--- config.mk ---
export PLATFORM = asap7
export DESIGN_NAME = fp16_dot_acc
export DESIGN_NICKNAME = d
export VERILOG_FILES = /design/src/rtl/fp16_dot_acc.sv
export SDC_FILE = /design/constraint.sdc
export NUM_CORES = 1
export LEC_CHECK = 0
export BUFFER_PORTS_ARGS = -buffer_cell BUFx4_ASAP7_75t_R
export CAP_MARGIN = 20
export CORE_MARGIN = 1
export CORE_UTILIZATION = 25
export CORNER = WC
export DETAILED_ROUTE_END_ITERATION = 8
export GPL_ROUTABILITY_DRIVEN = 0
export GPL_TIMING_DRIVEN = 0
export PLACE_DENSITY_LB_ADDON = 0.05
export REMOVE_ABC_BUFFERS = 1
export SLEW_MARGIN = 20
export SYNTH_ARGS = -nofsm -noshare
export SYNTH_HDL_FRONTEND = slang
export SYNTH_SLANG_ARGS = --single-unit
--- constraint.sdc ---
# times in ps, capacitances in fF
create_clock -name clk_50 -period 1580 [get_ports clk_50]
set_clock_uncertainty 20 [all_clocks]
set_input_delay 237 -clock clk_50 [delete_from_list [all_inputs] [get_ports clk_50]]
set_output_delay 237 -clock clk_50 [all_outputs]
set_load 5 [all_outputs]
--- src/rtl/fp16_dot_acc.sv ---
// Accumulates a stream of fp16 products into an fp16 dot product, one term per 4 cycles.
// Latency: accept->acc update 3 edges; p_ready low while a term is in flight or a result waits.
module fp16_dot_acc #(
    parameter int MAX_TERMS = 16,
    parameter int CNT_W     = 5
) (
    input  logic             clk_50,
    input  logic             reset_50,
    input  logic             p_valid,
    input  logic [15:0]      p_data,
    input  logic             p_last,
    output logic             p_ready,
    output logic             sum_valid,
    output logic [15:0]      sum_data,
    output logic [CNT_W-1:0] sum_terms,
    input  logic             sum_ready
);

    typedef enum logic [2:0] {WAIT, ALIGN, ADD, NORM, OUT} state_t;
    state_t state, state_nx;

    logic [15:0]      acc, term;
    logic [CNT_W-1:0] cnt;
    logic             last_q;

    // align-stage registers
    logic        a_sign, sub_q, byp_q;
    logic [4:0]  a_exp;
    logic [10:0] a_man, b_man;
    logic [15:0] byp_val;
    // add-stage register
    logic [11:0] sum_q;

    // align combinational
    logic        x_big;
    logic [4:0]  diff;
    logic [10:0] big_man, sml_man;
    logic        big_sign;
    logic [4:0]  big_exp;

    always_comb begin
        x_big    = (acc[14:0] >= term[14:0]);
        big_sign = x_big ? acc[15] : term[15];
        big_exp  = x_big ? acc[14:10] : term[14:10];
        big_man  = x_big ? {1'b1, acc[9:0]} : {1'b1, term[9:0]};
        diff     = x_big ? (acc[14:10] - term[14:10]) : (term[14:10] - acc[14:10]);
        // an 11-bit mantissa shifted by 11 or more naturally becomes zero
        sml_man  = (x_big ? {1'b1, term[9:0]} : {1'b1, acc[9:0]}) >> diff;
    end

    // normalize combinational
    logic [3:0]         lz;
    logic signed [6:0]  n_exp;
    logic [9:0]         n_man;
    logic [15:0]        n_res;

    always_comb begin
        lz = 4'd0;
        for (int i = 0; i < 11; i++) begin
            if (sum_q[i]) lz = 4'(10 - i);
        end
        if (sum_q[11]) begin
            n_man = sum_q[10:1];
            n_exp = signed'({2'b00, a_exp}) + 7'sd1;
        end else begin
            n_man = 10'(sum_q[10:0] << lz);
            n_exp = signed'({2'b00, a_exp}) - signed'({3'b000, lz});
        end
        if (byp_q)             n_res = byp_val;
        else if (sum_q == '0)  n_res = 16'h0000;
        else if (n_exp > 7'sd30) n_res = {a_sign, 15'h7BFF};
        else if (n_exp < 7'sd1)  n_res = 16'h0000;
        else                   n_res = {a_sign, n_exp[4:0], n_man};
    end

    always_ff @(posedge clk_50) begin
        if (reset_50) state <= WAIT;
        else          state <= state_nx;
    end

    always_comb begin
        state_nx = state;
        case (state)
            WAIT:    if (p_valid) state_nx = ALIGN;
            ALIGN:   state_nx = ADD;
            ADD:     state_nx = NORM;
            NORM:    state_nx = last_q ? OUT : WAIT;
            OUT:     if (sum_ready) state_nx = WAIT;
            default: state_nx = WAIT;
        endcase
    end

    always_comb begin
        p_ready   = (state == WAIT);
        sum_valid = (state == OUT);
    end

    always_ff @(posedge clk_50) begin
        if (reset_50) begin
            acc       <= '0;
            cnt       <= '0;
            term      <= '0;
            last_q    <= 1'b0;
            sum_data  <= '0;
            sum_terms <= '0;
            a_sign    <= 1'b0;
            sub_q     <= 1'b0;
            byp_q     <= 1'b0;
            a_exp     <= '0;
            a_man     <= '0;
            b_man     <= '0;
            byp_val   <= '0;
            sum_q     <= '0;
        end else begin
            case (state)
                WAIT: if (p_valid) begin
                    term   <= p_data;
                    last_q <= p_last | ((cnt + 1'b1) == CNT_W'(MAX_TERMS));
                    cnt    <= cnt + 1'b1;
                end
                ALIGN: begin
                    a_sign  <= big_sign;
                    a_exp   <= big_exp;
                    a_man   <= big_man;
                    b_man   <= sml_man;
                    sub_q   <= acc[15] ^ term[15];
                    byp_q   <= (acc[14:10] == 5'd0) || (term[14:10] == 5'd0);
                    byp_val <= (acc[14:10] == 5'd0) ? term : acc;
                end
                ADD: sum_q <= sub_q ? ({1'b0, a_man} - {1'b0, b_man})
                                    : ({1'b0, a_man} + {1'b0, b_man});
                NORM: begin
                    acc <= n_res;
                    if (last_q) begin
                        sum_data  <= n_res;
                        sum_terms <= cnt;
                    end
                end
                OUT: if (sum_ready) begin
                    acc <= '0;
                    cnt <= '0;
                end
                default: ;
            endcase
        end
    end

endmodule

Word level (Yosys, flattened, before mapping)
Index checks and enable logic that the tools add are counted.
Storage, ports and cells
  output and inout bits: 23
  register bits: 120
Cells by class
  eq/ne operators: 7
  shift operators: 2
  bitwise logic cells: 2
  mux-type cells: 33
  order comparisons: 3
  reductions and logical operators: 12
  add/subtract/negate cells: 7
Operator list (count)
  16-bit 2-to-1 mux: 6
  4-bit 2-to-1 mux: 11
  16-bit one-hot mux with 2 select lines: 1
  10-bit 2-to-1 mux: 3
  5-bit 2-to-1 mux: 4
  15-bit greater-or-equal comparator: 1
  3-bit one-hot mux with 5 select lines: 1
  11-bit by 11-bit adder with 12-bit output: 1
  12-bit zero test: 1
  12-bit 2-to-1 mux: 1
  11-bit by 11-bit subtractor with 12-bit output: 1
  11-bit by 4-bit << shifter with 10-bit output: 1
  11-bit by 5-bit right shift with 11-bit output: 1
  5-bit zero test: 2
  5-bit one-hot mux with 2 select lines: 1
  5-bit subtractor: 2
  3-bit 2-to-1 mux: 3
  2-bit AND reduction: 4
  7-bit by 6-bit > comparator with 1-bit output (second input constant): 1
  7-bit by 2-bit < comparator with 1-bit output (second input constant): 1
  7-bit 2-to-1 mux: 1
  5-bit by 1-bit adder with 6-bit output (second input constant): 1
  3-bit by 2-bit == test with 1-bit output (second input constant): 2
  5-bit by 4-bit subtractor with 6-bit output: 1
  other kinds (13): 14

Depth between registers and ports, before layout
Gate-level depths: netlist of the first run.
  depth after elaboration: 19
  gate-level depth with buffers: 23
  depth with buffers taken out: 20

Worst setup path after synthesis of the first run
No wires, ideal clock.
  kind: register to register
  from: register sum_q[2]
  to: register acc[2]
  required time: 1530.1 ps
  stages on the path, launching flop included: 23
  arrival: 909.1 ps
  period minus slack after synthesis: 959.1 ps
  setup slack: 620.9 ps
  cells stage by stage: DFFHQNx1 -> INVx1 -> OAI21x1 -> AO21x1 -> AO21x1 -> AO21x1 -> BUFx2 -> AND3x1 -> BUFx2 -> MAJx2 -> MAJx2 -> FAx1 -> INVx1 -> NAND2x1 -> OA21x2 -> XNOR2x2 -> OR5x1 -> OA21x2 -> BUFx6f -> OA211x2 -> OA22x2 -> OA21x2 -> NOR2x2
Between the ends
  word-level cells in the longest chain between the ends: 17
  elaborated cells between the ends (all ways): 21
  classes of those cells: add/sub: 1; order compare: 2; shift: 1; mux: 16; reduce/logical: 1
Ends and longest elaborated chain
  from (decl): RTL line 32  | logic [11:0] sum_q;
  from (signal assigned): RTL line 130  | ADD: sum_q <= sub_q ? ({1'b0, a_man} - {1'b0, b_man})
  4-bit 2-to-1 mux (9 in a row): RTL line 60  | if (sum_q[i]) lz = 4'(10 - i);
  5-bit by 4-bit subtractor with 6-bit output: RTL line 67  | n_exp = signed'({2'b00, a_exp}) - signed'({3'b000, lz});
  7-bit 2-to-1 mux: RTL line 62  | if (sum_q[11]) begin
  7-bit by 2-bit < comparator with 1-bit output: RTL line 72  | else if (n_exp < 7'sd1) n_res = 16'h0000;
  16-bit 2-to-1 mux: RTL line 72
  16-bit 2-to-1 mux: RTL line 71  | else if (n_exp > 7'sd30) n_res = {a_sign, 15'h7BFF};
  16-bit 2-to-1 mux (*): RTL line 70  | else if (sum_q == '0) n_res = 16'h0000;
  16-bit 2-to-1 mux (*): RTL line 69  | if (byp_q) n_res = byp_val;
  16-bit one-hot mux with 2 select lines (*): RTL line 115  | case (state)
  to (signal assigned): RTL line 133  | acc <= n_res;
  to (decl): RTL line 22  | logic [15:0] acc, term;
Mark *: on every way between the ends. The rest lies on a longest branch, timed or not.
A chain may end at the register's enable or synchronous reset.

Worst setup path after layout of the first run
  from: register sum_q[3]
  to: register acc[8]
Between the ends
  word-level cells in the longest chain between the ends: 16
  elaborated cells between the ends (all ways): 20
  classes of those cells: add/sub: 1; order compare: 2; shift: 1; mux: 15; reduce/logical: 1
Ends and longest elaborated chain (RTL line)
  4-bit 2-to-1 mux (8 in a row): 60
  5-bit by 4-bit subtractor with 6-bit output: 67
  7-bit 2-to-1 mux: 62
  7-bit by 2-bit < comparator with 1-bit output: 72
  16-bit 2-to-1 mux: 72
  16-bit 2-to-1 mux: 71
  16-bit 2-to-1 mux (*): 70
  16-bit 2-to-1 mux (*): 69
  16-bit one-hot mux with 2 select lines (*): 115
Marks and branches as above.

==> results.md, run 1 <==
| Item | Reported |
|---|---|
| Run status | completed |
| Worst Max-Slew Pin Slew | 233 ps |
| Relative slew slack | 27.3% |
| Clock-pin transition on the worst setup and hold timing paths | 19 ps |
| Total GRT Usage | 7.11% |
| Fin. Hold Viols | 0 |
| Register bit count reported by yosys | 120 |
| Placed instance area | 126 µm² |
| Share of the synthesized area in the top cell type | 28.6% |
| Critical Path End Type | register |
| Slowest cell on crit path | DFFHQNx1_ASAP7_75t_R |
| Total negative slack | 0 ps |
| Initial standard-cell utilization of the core | 25.3% |
| Number of hold buffers added after cts | 0 |
| Total Nets Final | 973 |
| Longest Clk Path Bufs | 2 |
| Count of unique library cells instantiated by Yosys | 47 |
| M4 wire length | 142 µm |
| Total length of routed M3 wires | 1650 µm |
| Yosys synthesis warning count | 1 |
| Peak VDD IR | 1.10 mV |
| Minimum period implied by the final worst setup slack | 1028 ps |
| Vias in the first global route | 7760 |
| Design area | 134 µm² |
| Most frequent cells after synthesis | 120 x DFFHQNx1_ASAP7_75t_R, 88 x BUFx2_ASAP7_75t_R, 87 x OA211x2_ASAP7_75t_R |
| Unrepaired setup endpoints after global routing | false |
| Setup slack, reg-to-reg | 552 ps |
| Hold slack final | 64.4 ps |
| Arrival time of the worst setup path | 1114 ps |
| FF-to-FF End | acc[8] |
| Rows | 81 |
| Average vias per placed instance | 7.64 |
| Share of synthesized area occupied by flip-flops and latches | 28.6% |
| Inserted Diodes | 0 |
| M2 routed wirelength after detailed routing | 1550 µm |
| Launch instance of the worst register-to-register path | sum_q[3] |
| Overall die area | 581 µm² |
| Postcts setup bufs | 0 |
| Fmax | 973 MHz |
| Dominant combinational cell family by area after synthesis | compound AO/OA/AOI/OAI gates |
| Critical path's top delay family | compound AO/OA/AOI/OAI gates |
| Largest fanout on the critical path | 11 |
| Origin of the worst setup path | sum_q[3] |
| Clock tree root driver cell | BUFx8_ASAP7_75t_R |
| Synth top area cells | DFFHQNx1_ASAP7_75t_R 29%, OA211x2_ASAP7_75t_R 8.3%, AOI211x1_ASAP7_75t_R 5.6% |
| CTS tree | built |
| # setup viols final | 0 |
| Synthesized-area fraction occupied by ao, oa, aoi and oai cells | 32.7% |
| Adder-cell share of the synthesized area | 2.99% |
| Total number of vias | 8562 |
| Resize count post-CTS | 0 |
| Maximum number of pins on one net before global-route repair | 33 |
| Most used flip-flop cell after synthesis | DFFHQNx1_ASAP7_75t_R |
| Logic depth of the worst path, buffers included | 17 |
| Deepest level of the CTS H-tree | 4 |
| End of the critical path | acc[8] |
| Congestion Overflow GR | 0 |
| Routed wire length per instance | 3.03 µm |
| Type of element launching the critical path | register |
| CTS Buf Count | 17 |
| Final worst-path setup slack | 552 ps |
| Cell count after placement | 1086 |
| Post-Place Worst Slack | 562 ps |
| Global-route wire length before repair | 4940 µm |
| Number of sinks handled by clock tree synthesis | 120 |
| Antenna Nets Post-Route | 0 |
| Worst path bufs/invs | 3 |
| Top Ports | 44 |
| Floorplan Core Area | 483 µm² |
| Area growth from synthesis to layout | 9.65% |
| Post-synthesis instance total | 971 |
| Library cell occupying the most area in the post-synthesis netlist | DFFHQNx1_ASAP7_75t_R |
| Pre-antenna DRT Iters | 5 |
| Required time at the endpoint of the critical path | 1666 ps |
| Horizontal die dimension | 24.1 µm |
| Synthesized area per cell | 0.126 µm² |
| Pwr/cell area | 2770 mW/mm² |
| Number of buffer cells added on primary ports | 43 |
| Estimated wirelength of the detail-placed design | 2600 µm |
| Final number of max-transition violations | 0 |
| Highest cell delay on the worst timing path | 126 ps |
| Ordered cell list for the critical path | OA211x2 > OA211x2 > OR2x2 > INVx1 > MAJx2 > MAJx2 > FAx1 > INVx1 > NAND2x1 > OA21x2 > XNOR2x2 > AND2x2 > AND4x2 > AO21x1 > INVx1 > AO22x1 > AO32x1 |
| Class of the tightest hold or removal check | reg2reg |
| Post-synthesis async set-or-reset flop share | 0% |
| Fraction of the cycle the final worst path needs | 65.0% |
| Finished Layout Cells | 1120 |
| Share of layout cells above drive strength 1 | 44.2% |
| Most common cell in the netlist | DFFHQNx1_ASAP7_75t_R |
| WL final | 3400 µm |
| Crit path top cell by count | INVx1_ASAP7_75t_R |
| Static leakage | 1830 nW |
| Post-synthesis share of cell area spent on and, or, nand and nor gates | 18.9% |
| Clock latency on the worst-skew pair | 121 ps |
| Category of the critical setup timing path | reg2reg |
| DRC violation total after the first TritonRoute iteration | 212 |
| Reported max-cap violation count | 0 |
| Die height | 24.1 µm |
| XOR/XNOR share of the synthesized area | 5.96% |
| DRC violations left | 0 |
| Worst R2R Path Depth | 17 |
| Post-synthesis instance area | 122 µm² |
==> per-stage QoR <==
step	util [%]	power [mW]
final	27.7	0.371
after global routing	27.7	0.386
after CTS	27.7	0.375
after detailed placement	26.0	0.254
after global placement	25.2	0.253
after floorplan	-	0.225
==> power breakdown <==
group	leakage [nW]	switching (mW)	internal [mW]
sequential	316	0.0101	0.0804
clock	174	0.0372	0.0832
combinational	1340	0.0738	0.0846
==> layout by cell type, fill, tap and decap left out, drive strengths merged <==
cell / synthesis / layout
INV: 82 / 87
AO32: 7 / 7
AO31: 3 / 3
AOI22: 5 / 5
OR5: 1 / 1
BUF: 117 / 99
AND2: 55 / 55
AO21: 71 / 71
AND3: 23 / 23
OAI22: 13 / 13
XNOR2: 28 / 28
AOI211: 39 / 39
AND4: 9 / 9
OA21: 50 / 50
DFFHQN: 120 / 120
AO221: 10 / 10
FA: 7 / 7
OA22: 8 / 8
NOR3: 1 / 1
OA211: 87 / 87
OR3: 33 / 33
OR2: 41 / 41
NOR2: 21 / 21
OA31: 2 / 2
NAND2: 59 / 59
AO211: 5 / 5
AO22: 5 / 5
OA222: 2 / 2
MAJ: 17 / 17
OAI21: 10 / 10
AOI21: 10 / 10
OR4: 12 / 12
XOR2: 17 / 17
AND5: 1 / 1
==> flip-flops by register name (all words and copies together), names as in the netlist, 11 cells and up <==
register,flops
acc,16
byp_val,16
sum_data,16
term,16
sum_q,12
a_man,11
b_man,11
==> logic make-up (layout without fill, tap and decap cells) <==
kind of cell               count (synthesis)  count (layout)
AOI/OAI and AO/OA                        327             327
and+or+nand+nor                          256             256
buffers and inverters                    199             186
DFF                                      120             120
xor gates and xnor gates                  45              45
adders and majority gates                 24              24
==> worst min-delay path by stage <==
stage / cells after the start / start / endpoint
floorplan: 1 / byp_val[10] / byp_val[10]
global placement: 1 / byp_val[10] / byp_val[10]
detailed placement: 1 / byp_val[12] / byp_val[12]
CTS: 1 / byp_val[10] / byp_val[10]
global route: 1 / sum_data[10] / sum_data[10]
finish: 1 / byp_val[10] / byp_val[10]
==> per-layer routing <==
layer / up-vias / part of all wire [%] / GRT usage (%)
M7: - / 0 / 0
M6: 0 / 0 / 0
M5: 0 / 1.7 / 1.52
M4: 47 / 4.2 / 2.04
M3: 274 / 49 / 14.0
M2: 4934 / 46 / 17.0
M1: 3307 / - / -
==> layout make-up <==
type,count,area [µm²]
fill,2192,349
clock buffer,27,7.71
multi-input combinational,652,74.0
sequential,120,35.0
tap,162,4.72
timing repair buffer,72,8.46
clock inverter,5,0.452
inverter,82,3.65
(Power assumes the default switching activity.)
==> run 2: changes to the inputs <==
--- a/config.mk
+++ b/config.mk
@@ -5,6 +5,7 @@
 export SDC_FILE = /design/constraint.sdc
 export NUM_CORES = 1
 export LEC_CHECK = 0
+export ABC_AREA = 1
 export BUFFER_PORTS_ARGS = -buffer_cell BUFx4_ASAP7_75t_R
 export CAP_MARGIN = 20
 export CORE_MARGIN = 1
==> constraint.sdc (replaced) <==
# times in ps, capacitances in fF
create_clock -name clk_50 -period 970 [get_ports clk_50]
set_clock_uncertainty 20 [all_clocks]
set_input_delay 145.5 -clock clk_50 [delete_from_list [all_inputs] [get_ports clk_50]]
set_output_delay 145.5 -clock clk_50 [all_outputs]
set_load 5 [all_outputs]
==> results.md, run 2 <==
| Item | Reported |
|---|---|
| # setup viols final | 0 |
| Rows | 83 |
| Floorplan Core Area | 506 µm² |
| Critical Path End Type | register |
| Fillers | 2379 |
| Number of hold buffers added after cts | 0 |
| Unrepaired setup endpoints after global routing | false |
| Most used flip-flop cell after synthesis | DFFHQNx1_ASAP7_75t_R |
| Initial standard-cell utilization of the core | 25.2% |
| Share of the synthesized area in the top cell type | 27.4% |
| Total number of vias | 8992 |
| Share of synthesized area occupied by flip-flops and latches | 27.4% |
| Worst R2R Path Depth | 20 |
| Library cell occupying the most area in the post-synthesis netlist | DFFHQNx1_ASAP7_75t_R |
| Fraction of the cycle the final worst path needs | 93.4% |
| WL final | 3480 µm |
| Inserted Diodes | 0 |
| Clock latency on the worst-skew pair | 119 ps |
| CTS Buf Count | 17 |
| Synthesized area per cell | 0.114 µm² |
| Longest Clk Path Bufs | 2 |
| Commonest non-fill, non-tap cells in the layout | 151 x INVx1_ASAP7_75t_R, 118 x NAND2x1_ASAP7_75t_R, 118 x DFFHQNx1_ASAP7_75t_R |
| Horizontal die dimension | 24.6 µm |
| Run status | completed |
| Most frequent cells after synthesis | 156 x INVx1_ASAP7_75t_R, 120 x DFFHQNx1_ASAP7_75t_R, 118 x NAND2x1_ASAP7_75t_R |
| Post-Place Worst Slack | -102 ps |
| FF-to-FF End | sum_data[9] |
| Overall die area | 605 µm² |
| Worst Max-Slew Pin Slew | 237 ps |
| Fin. Hold Viols | 0 |
| Count of unique library cells instantiated by Yosys | 40 |
| Routed wire length per instance | 2.65 µm |
| Register bit count reported by yosys | 120 |
| Deepest level of the CTS H-tree | 4 |
| Maximum number of pins on one net before global-route repair | 36 |
| Die height | 24.6 µm |
| Congestion Overflow GR | 0 |
| Launch instance of the worst register-to-register path | sum_q[2] |
| Final number of max-transition violations | 0 |
| Estimated wirelength of the detail-placed design | 2720 µm |
| DRC violation total after the first TritonRoute iteration | 98 |
| Origin of the worst setup path | sum_q[2] |
| Antenna Nets Post-Route | 0 |
| Core Util, Final | 28.3% |
| Vias in the first global route | 8363 |
| DRC violations left | 0 |
| Share of layout cells above drive strength 1 | 26.0% |
| Class of the tightest hold or removal check | in2reg |
| Pre-antenna DRT Iters | 3 |
| Peak VDD IR | 1.09 mV |
| Post-synthesis instance area | 128 µm² |
| Type of element launching the critical path | register |
| Setup slack, reg-to-reg | 64 ps |
| Number of sinks handled by clock tree synthesis | 120 |
| Static leakage | 1910 nW |
| Top Ports | 44 |
| Category of the critical setup timing path | reg2reg |
| Clock-pin transition on the worst setup and hold timing paths | 18 ps |
| Total GRT Usage | 7.13% |
| Commonest non-fill, non-tap cell in the layout | INVx1_ASAP7_75t_R |
| Largest fanout on the critical path | 11 |
| Total Nets Final | 1166 |
| Most common cell in the netlist | INVx1_ASAP7_75t_R |
| Pwr/cell area | 4050 mW/mm² |
| End of the critical path | sum_data[9] |
| Post-synthesis async set-or-reset flop share | 0% |
| Required time at the endpoint of the critical path | 1039 ps |
| Average vias per placed instance | 6.84 |
| Yosys synthesis warning count | 1 |
| Reported max-cap violation count | 0 |
| Minimum period implied by the final worst setup slack | 906 ps |
| Final worst-path setup slack | 63.9 ps |
| Global-route wire length before repair | 5130 µm |
| Synth top area cells | DFFHQNx1_ASAP7_75t_R 27%, AOI21x1_ASAP7_75t_R 10%, NAND2x1_ASAP7_75t_R 8.1% |
| CTS tree | built |
| Clock tree root driver cell | BUFx8_ASAP7_75t_R |
| Number of buffer cells added on primary ports | 43 |
| Post-synthesis instance total | 1122 |
| Arrival time of the worst setup path | 975 ps |
| Area growth from synthesis to layout | 12.1% |
| Relative slew slack | 26.1% |
| Fmax | 1100 MHz |
run 2: changes by cell type in the layout (fill, tap and decap cells not counted), moves of 59 or more:
cell	previous run	this run
NAND2x1_ASAP7_75t_R	59	118
INVx1_ASAP7_75t_R	80	151
OA211x2_ASAP7_75t_R	87	19
OAI21x1_ASAP7_75t_R	10	71
AOI21x1_ASAP7_75t_R	10	109
NOR2x1_ASAP7_75t_R	19	115
run 2: worst min path at each step:
stage | from | to | slack [ps] | depth (start not counted)
CTS | p_data[10] | term[10] | 49 | 2
floorplan | sum_terms[2] | sum_terms[2] | 56 | 1
global placement | sum_terms[2] | sum_terms[2] | 58 | 1
detailed placement | sum_terms[3] | sum_terms[3] | 59 | 1
finish | reset_50 | b_man[7] | 54 | 2
global route | p_data[10] | term[10] | 48 | 2
run 2: metal layers:
layer / global-route usage, % / wire [µm] / vias up
M1: - / - / 3657
M2: 17.0 / 1620 / 5054
M3: 14.1 / 1690 / 216
M4: 1.71 / 99 / 65
M5: 1.94 / 71 / 0
M6: 0 / 0 / 0
M7: 0 / 0 / -
run 2: final cells by class:
| type | count | area (µm²) | area share (%) |
|---|---|---|---|
| clock buffer | 25 | 6.84 | 4.78 |
| timing repair buffer | 75 | 9.20 | 6.43 |
| sequential | 120 | 35.0 | 24.5 |
| multi-input combinational | 763 | 79.6 | 55.6 |
| inverter | 161 | 7.30 | 5.10 |
| clock inverter | 5 | 0.365 | 0.255 |
| tap | 166 | 4.84 | 3.38 |
run 2: through the flow:
step                      cell area [µm²]  hold slack, ps  setup TNS [ps]  power [mW]  cells
after floorplan                       122            55.5               0       0.362   1044
after global placement                131            58.3           -7865       0.405   1253
after detailed placement              136            58.8           -1795       0.409   1284
after CTS                             143            49.4               0       0.587   1315
after global routing                  143            48.2               0       0.606   1315
final                                 143            54.0               0       0.580   1315
run 2: where the power goes:
part           switching, mW  internal [mW]
Clock                 0.0580          0.119
Combinational          0.150          0.109
Sequential            0.0113          0.131
run 2: worst max-delay path, cell delays in order (launching register included):
cell	delay [ps]
DFFHQNx2_ASAP7_75t_R	119
NAND2x1_ASAP7_75t_R	40
INVx1_ASAP7_75t_R	21
AOI21x1_ASAP7_75t_R	18
OA21x2_ASAP7_75t_R	34
INVx1_ASAP7_75t_R	13
AND3x4_ASAP7_75t_R	55
INVx4_ASAP7_75t_R	40
AOI22x1_ASAP7_75t_R	22
AO32x1_ASAP7_75t_R	57
FAx1_ASAP7_75t_R	34
INVx1_ASAP7_75t_R	26
AO21x1_ASAP7_75t_R	36
XOR2x2_ASAP7_75t_R	47
OR2x2_ASAP7_75t_R	37
OR2x2_ASAP7_75t_R	35
OAI21x1_ASAP7_75t_R	57
INVx2_ASAP7_75t_R	55
AOI21x1_ASAP7_75t_R	51
NOR2x1_ASAP7_75t_R	34
AOI21x1_ASAP7_75t_R	21
run 2: logic make-up (layout without fill, tap and decap cells):
| group | Yosys count | in the layout | synth area share (%) |
|---|---|---|---|
| buf+inv | 239 | 266 | 10.4 |
| fa+ha+maj | 10 | 10 | 1.43 |
| simple gates | 324 | 324 | 23.1 |
| compound gates | 401 | 401 | 34.1 |
| xor+xnor | 28 | 28 | 3.54 |
| flops | 120 | 120 | 27.4 |
run 2: repair_timing:
item                                    CTS  global route
endpoints found under the setup margin   28            16
setup buffers                             1             0
resized for setup                         2             4
pin swaps                                 1             0
==> run 3: changes to the inputs <==
--- a/config.mk
+++ b/config.mk
@@ -5,9 +5,7 @@
 export SDC_FILE = /design/constraint.sdc
 export NUM_CORES = 1
 export LEC_CHECK = 0
-export ABC_AREA = 1
 export BUFFER_PORTS_ARGS = -buffer_cell BUFx4_ASAP7_75t_R
-export CAP_MARGIN = 20
 export CORE_MARGIN = 1
 export CORE_UTILIZATION = 25
 export CORNER = WC
==> results.md, run 3 (synthesized netlist as in run 1, its figures left out) <==
| Item | Reported |
|---|---|
| Run status | completed |
| Number of hold buffers added after cts | 0 |
| Required time at the endpoint of the critical path | 1056 ps |
| Launch instance of the worst register-to-register path | sum_q[2] |
| Clock tree root driver cell | BUFx8_ASAP7_75t_R |
| Maximum number of pins on one net before global-route repair | 33 |
| DRC violations left | 0 |
| Final worst-path setup slack | 38.6 ps |
| Part of the power in the clock network | 32.4% |
| # setup viols final | 0 |
| Hold path startpoint | reset_50 |
| Finished Layout Cells | 1134 |
| Reg power frac | 24.2% |
| Inserted Diodes | 0 |
| Hold slack final | 50.3 ps |
| Critical Path End Type | register |
| Total number of vias | 8657 |
| Static leakage | 1850 nW |
| Initial standard-cell utilization of the core | 25.3% |
| Final number of max-transition violations | 0 |
| Clock-pin transition on the worst setup and hold timing paths | 18 ps |
| Longest Clk Path Bufs | 2 |
| Type of element launching the critical path | register |
| Global-route wire length before repair | 4940 µm |
| Commonest non-fill, non-tap cell in the layout | DFFHQNx1_ASAP7_75t_R |
| Rows | 81 |
| Fin. Hold Viols | 0 |
| Commonest non-fill, non-tap cells in the layout | 115 x DFFHQNx1_ASAP7_75t_R, 87 x OA211x2_ASAP7_75t_R, 78 x INVx1_ASAP7_75t_R |
| Fraction of the cycle the final worst path needs | 96.0% |
| Total GRT Usage | 7.11% |
| Number of buffer cells added on primary ports | 43 |
| Part of the total power dissipated in combinational logic | 43.4% |
| Arrival time of the worst setup path | 1018 ps |
| Reported max-cap violation count | 0 |
| Switching part of the total | 32.7% |
| Worst R2R Path Depth | 19 |
| Minimum period implied by the final worst setup slack | 931 ps |
| Area growth from synthesis to layout | 10.6% |
| Overall die area | 581 µm² |
| Worst Max-Slew Pin Slew | 230 ps |
| Largest fanout on the critical path | 11 |
| Placed instance area | 126 µm² |
| Die height | 24.1 µm |
| Pwr/cell area | 4480 mW/mm² |
| Class of the tightest hold or removal check | in2reg |
| Estimated wirelength of the detail-placed design | 2600 µm |
| Floorplan Core Area | 483 µm² |
| Internal Pwr Total | 0.406 mW |
| Vias in the first global route | 7783 |
| Fillers | 2207 |
| Share of layout cells above drive strength 1 | 45.7% |
| WL final | 3410 µm |
| Fmax | 1070 MHz |
| Congestion Overflow GR | 0 |
| Post-Place Worst Slack | -47.7 ps |
| Antenna Nets Post-Route | 0 |
| Origin of the worst setup path | sum_q[2] |
| Clock latency on the worst-skew pair | 121 ps |
| Deepest level of the CTS H-tree | 4 |
| Peak VDD IR | 1.78 mV |
| M2 routed wirelength after detailed routing | 1540 µm |
| Cell count after placement | 1086 |
| Total length of routed M3 wires | 1660 µm |
| Number of sinks handled by clock tree synthesis | 120 |
| Core Util, Final | 28.0% |
| Relative slew slack | 28.2% |
| Pre-antenna DRT Iters | 4 |
| Top Ports | 44 |
| Net switching power | 0.198 mW |
| Routed wire length per instance | 3.00 µm |
| M4 wire length | 142 µm |
| Average vias per placed instance | 7.63 |
| Hold Path Stages | 2 |
| CTS tree | built |
| Total Nets Final | 987 |
| Unrepaired setup endpoints after global routing | false |
| Horizontal die dimension | 24.1 µm |
| Design area | 135 µm² |
| Category of the critical setup timing path | reg2reg |
| CTS Buf Count | 17 |
| DRC violation total after the first TritonRoute iteration | 208 |
run 3: changes by cell type in the layout (fill, tap and decap cells not counted), moves of 36 or more:
cell                  delta
INVx1_ASAP7_75t_R       -73
NAND2x1_ASAP7_75t_R     -59
AOI21x1_ASAP7_75t_R     -99
AOI211x1_ASAP7_75t_R    +39
OA211x2_ASAP7_75t_R     +68
NOR2x1_ASAP7_75t_R      -96
OA21x2_ASAP7_75t_R      -36
OAI21x1_ASAP7_75t_R     -61
run 3: critical path: stages, from the launching register on:
cell                  delay (ps)
DFFHQNx1_ASAP7_75t_R          78
BUFx2_ASAP7_75t_R             48
NAND2x1_ASAP7_75t_R           20
OA211x2_ASAP7_75t_R           41
OA211x2_ASAP7_75t_R           47
OR2x2_ASAP7_75t_R             49
INVx3_ASAP7_75t_R             33
MAJx2_ASAP7_75t_R             49
MAJx2_ASAP7_75t_R             46
FAx1_ASAP7_75t_R              31
INVx1_ASAP7_75t_R             33
NAND2x1_ASAP7_75t_R           21
OA21x2_ASAP7_75t_R            38
XNOR2x2_ASAP7_75t_R           36
AND2x2_ASAP7_75t_R            32
AND4x2_ASAP7_75t_R            46
AO21x1_ASAP7_75t_R            85
INVx2_ASAP7_75t_R             54
AO22x1_ASAP7_75t_R            62
AO32x1_ASAP7_75t_R            50
run 3: routing by layer:
layer	part of all wire (%)	track usage, %	vias up
M1	-	-	3334
M2	45	17.0	4998
M3	49	14.1	277
M4	4.2	2.04	48
M5	1.7	1.52	0
M6	0	0	0
M7	0	0	-
run 3: cell type report:
| type | count | area (µm²) | share of cell area (%) |
|---|---|---|---|
| Clock buffer | 27 | 7.71 | 5.71 |
| Clock inverter | 5 | 0.452 | 0.334 |
| Inverter | 82 | 3.69 | 2.73 |
| Multi-Input combinational cell | 652 | 74.1 | 54.8 |
| Sequential cell | 120 | 35.1 | 25.9 |
| Tap cell | 162 | 4.72 | 3.49 |
| Timing Repair Buffer | 86 | 9.48 | 7.01 |
run 3: path summary, 6_finish.rpt:
kind	end	slack, ps
worst max-delay path	acc[8]	39
worst min-delay path	a_man[10]	50
worst max register to register	acc[8]	39
worst min register to register	byp_val[10]	64
run 3: repair_timing:
action                                 CTS  global route
resized for setup                        5             3
setup buffers                            4            10
setup endpoints to repair               19             8
endpoints found under the hold margin    0             0
run 3: power by group through the flow:
stage	sequential [mW]	combinational, mW	clock, mW
final	0.147	0.263	0.196
after global routing	0.148	0.278	0.205
after CTS	0.147	0.264	0.199
after detailed placement	0.151	0.261	0
after global placement	0.152	0.258	0
after floorplan	0.147	0.218	0
run 3: through the flow:
stage	power (mW)	setup TNS [ps]
after floorplan	0.365	0
after global placement	0.410	-993
after detailed placement	0.412	-415
after CTS	0.610	0
after global routing	0.630	0
final	0.606	0
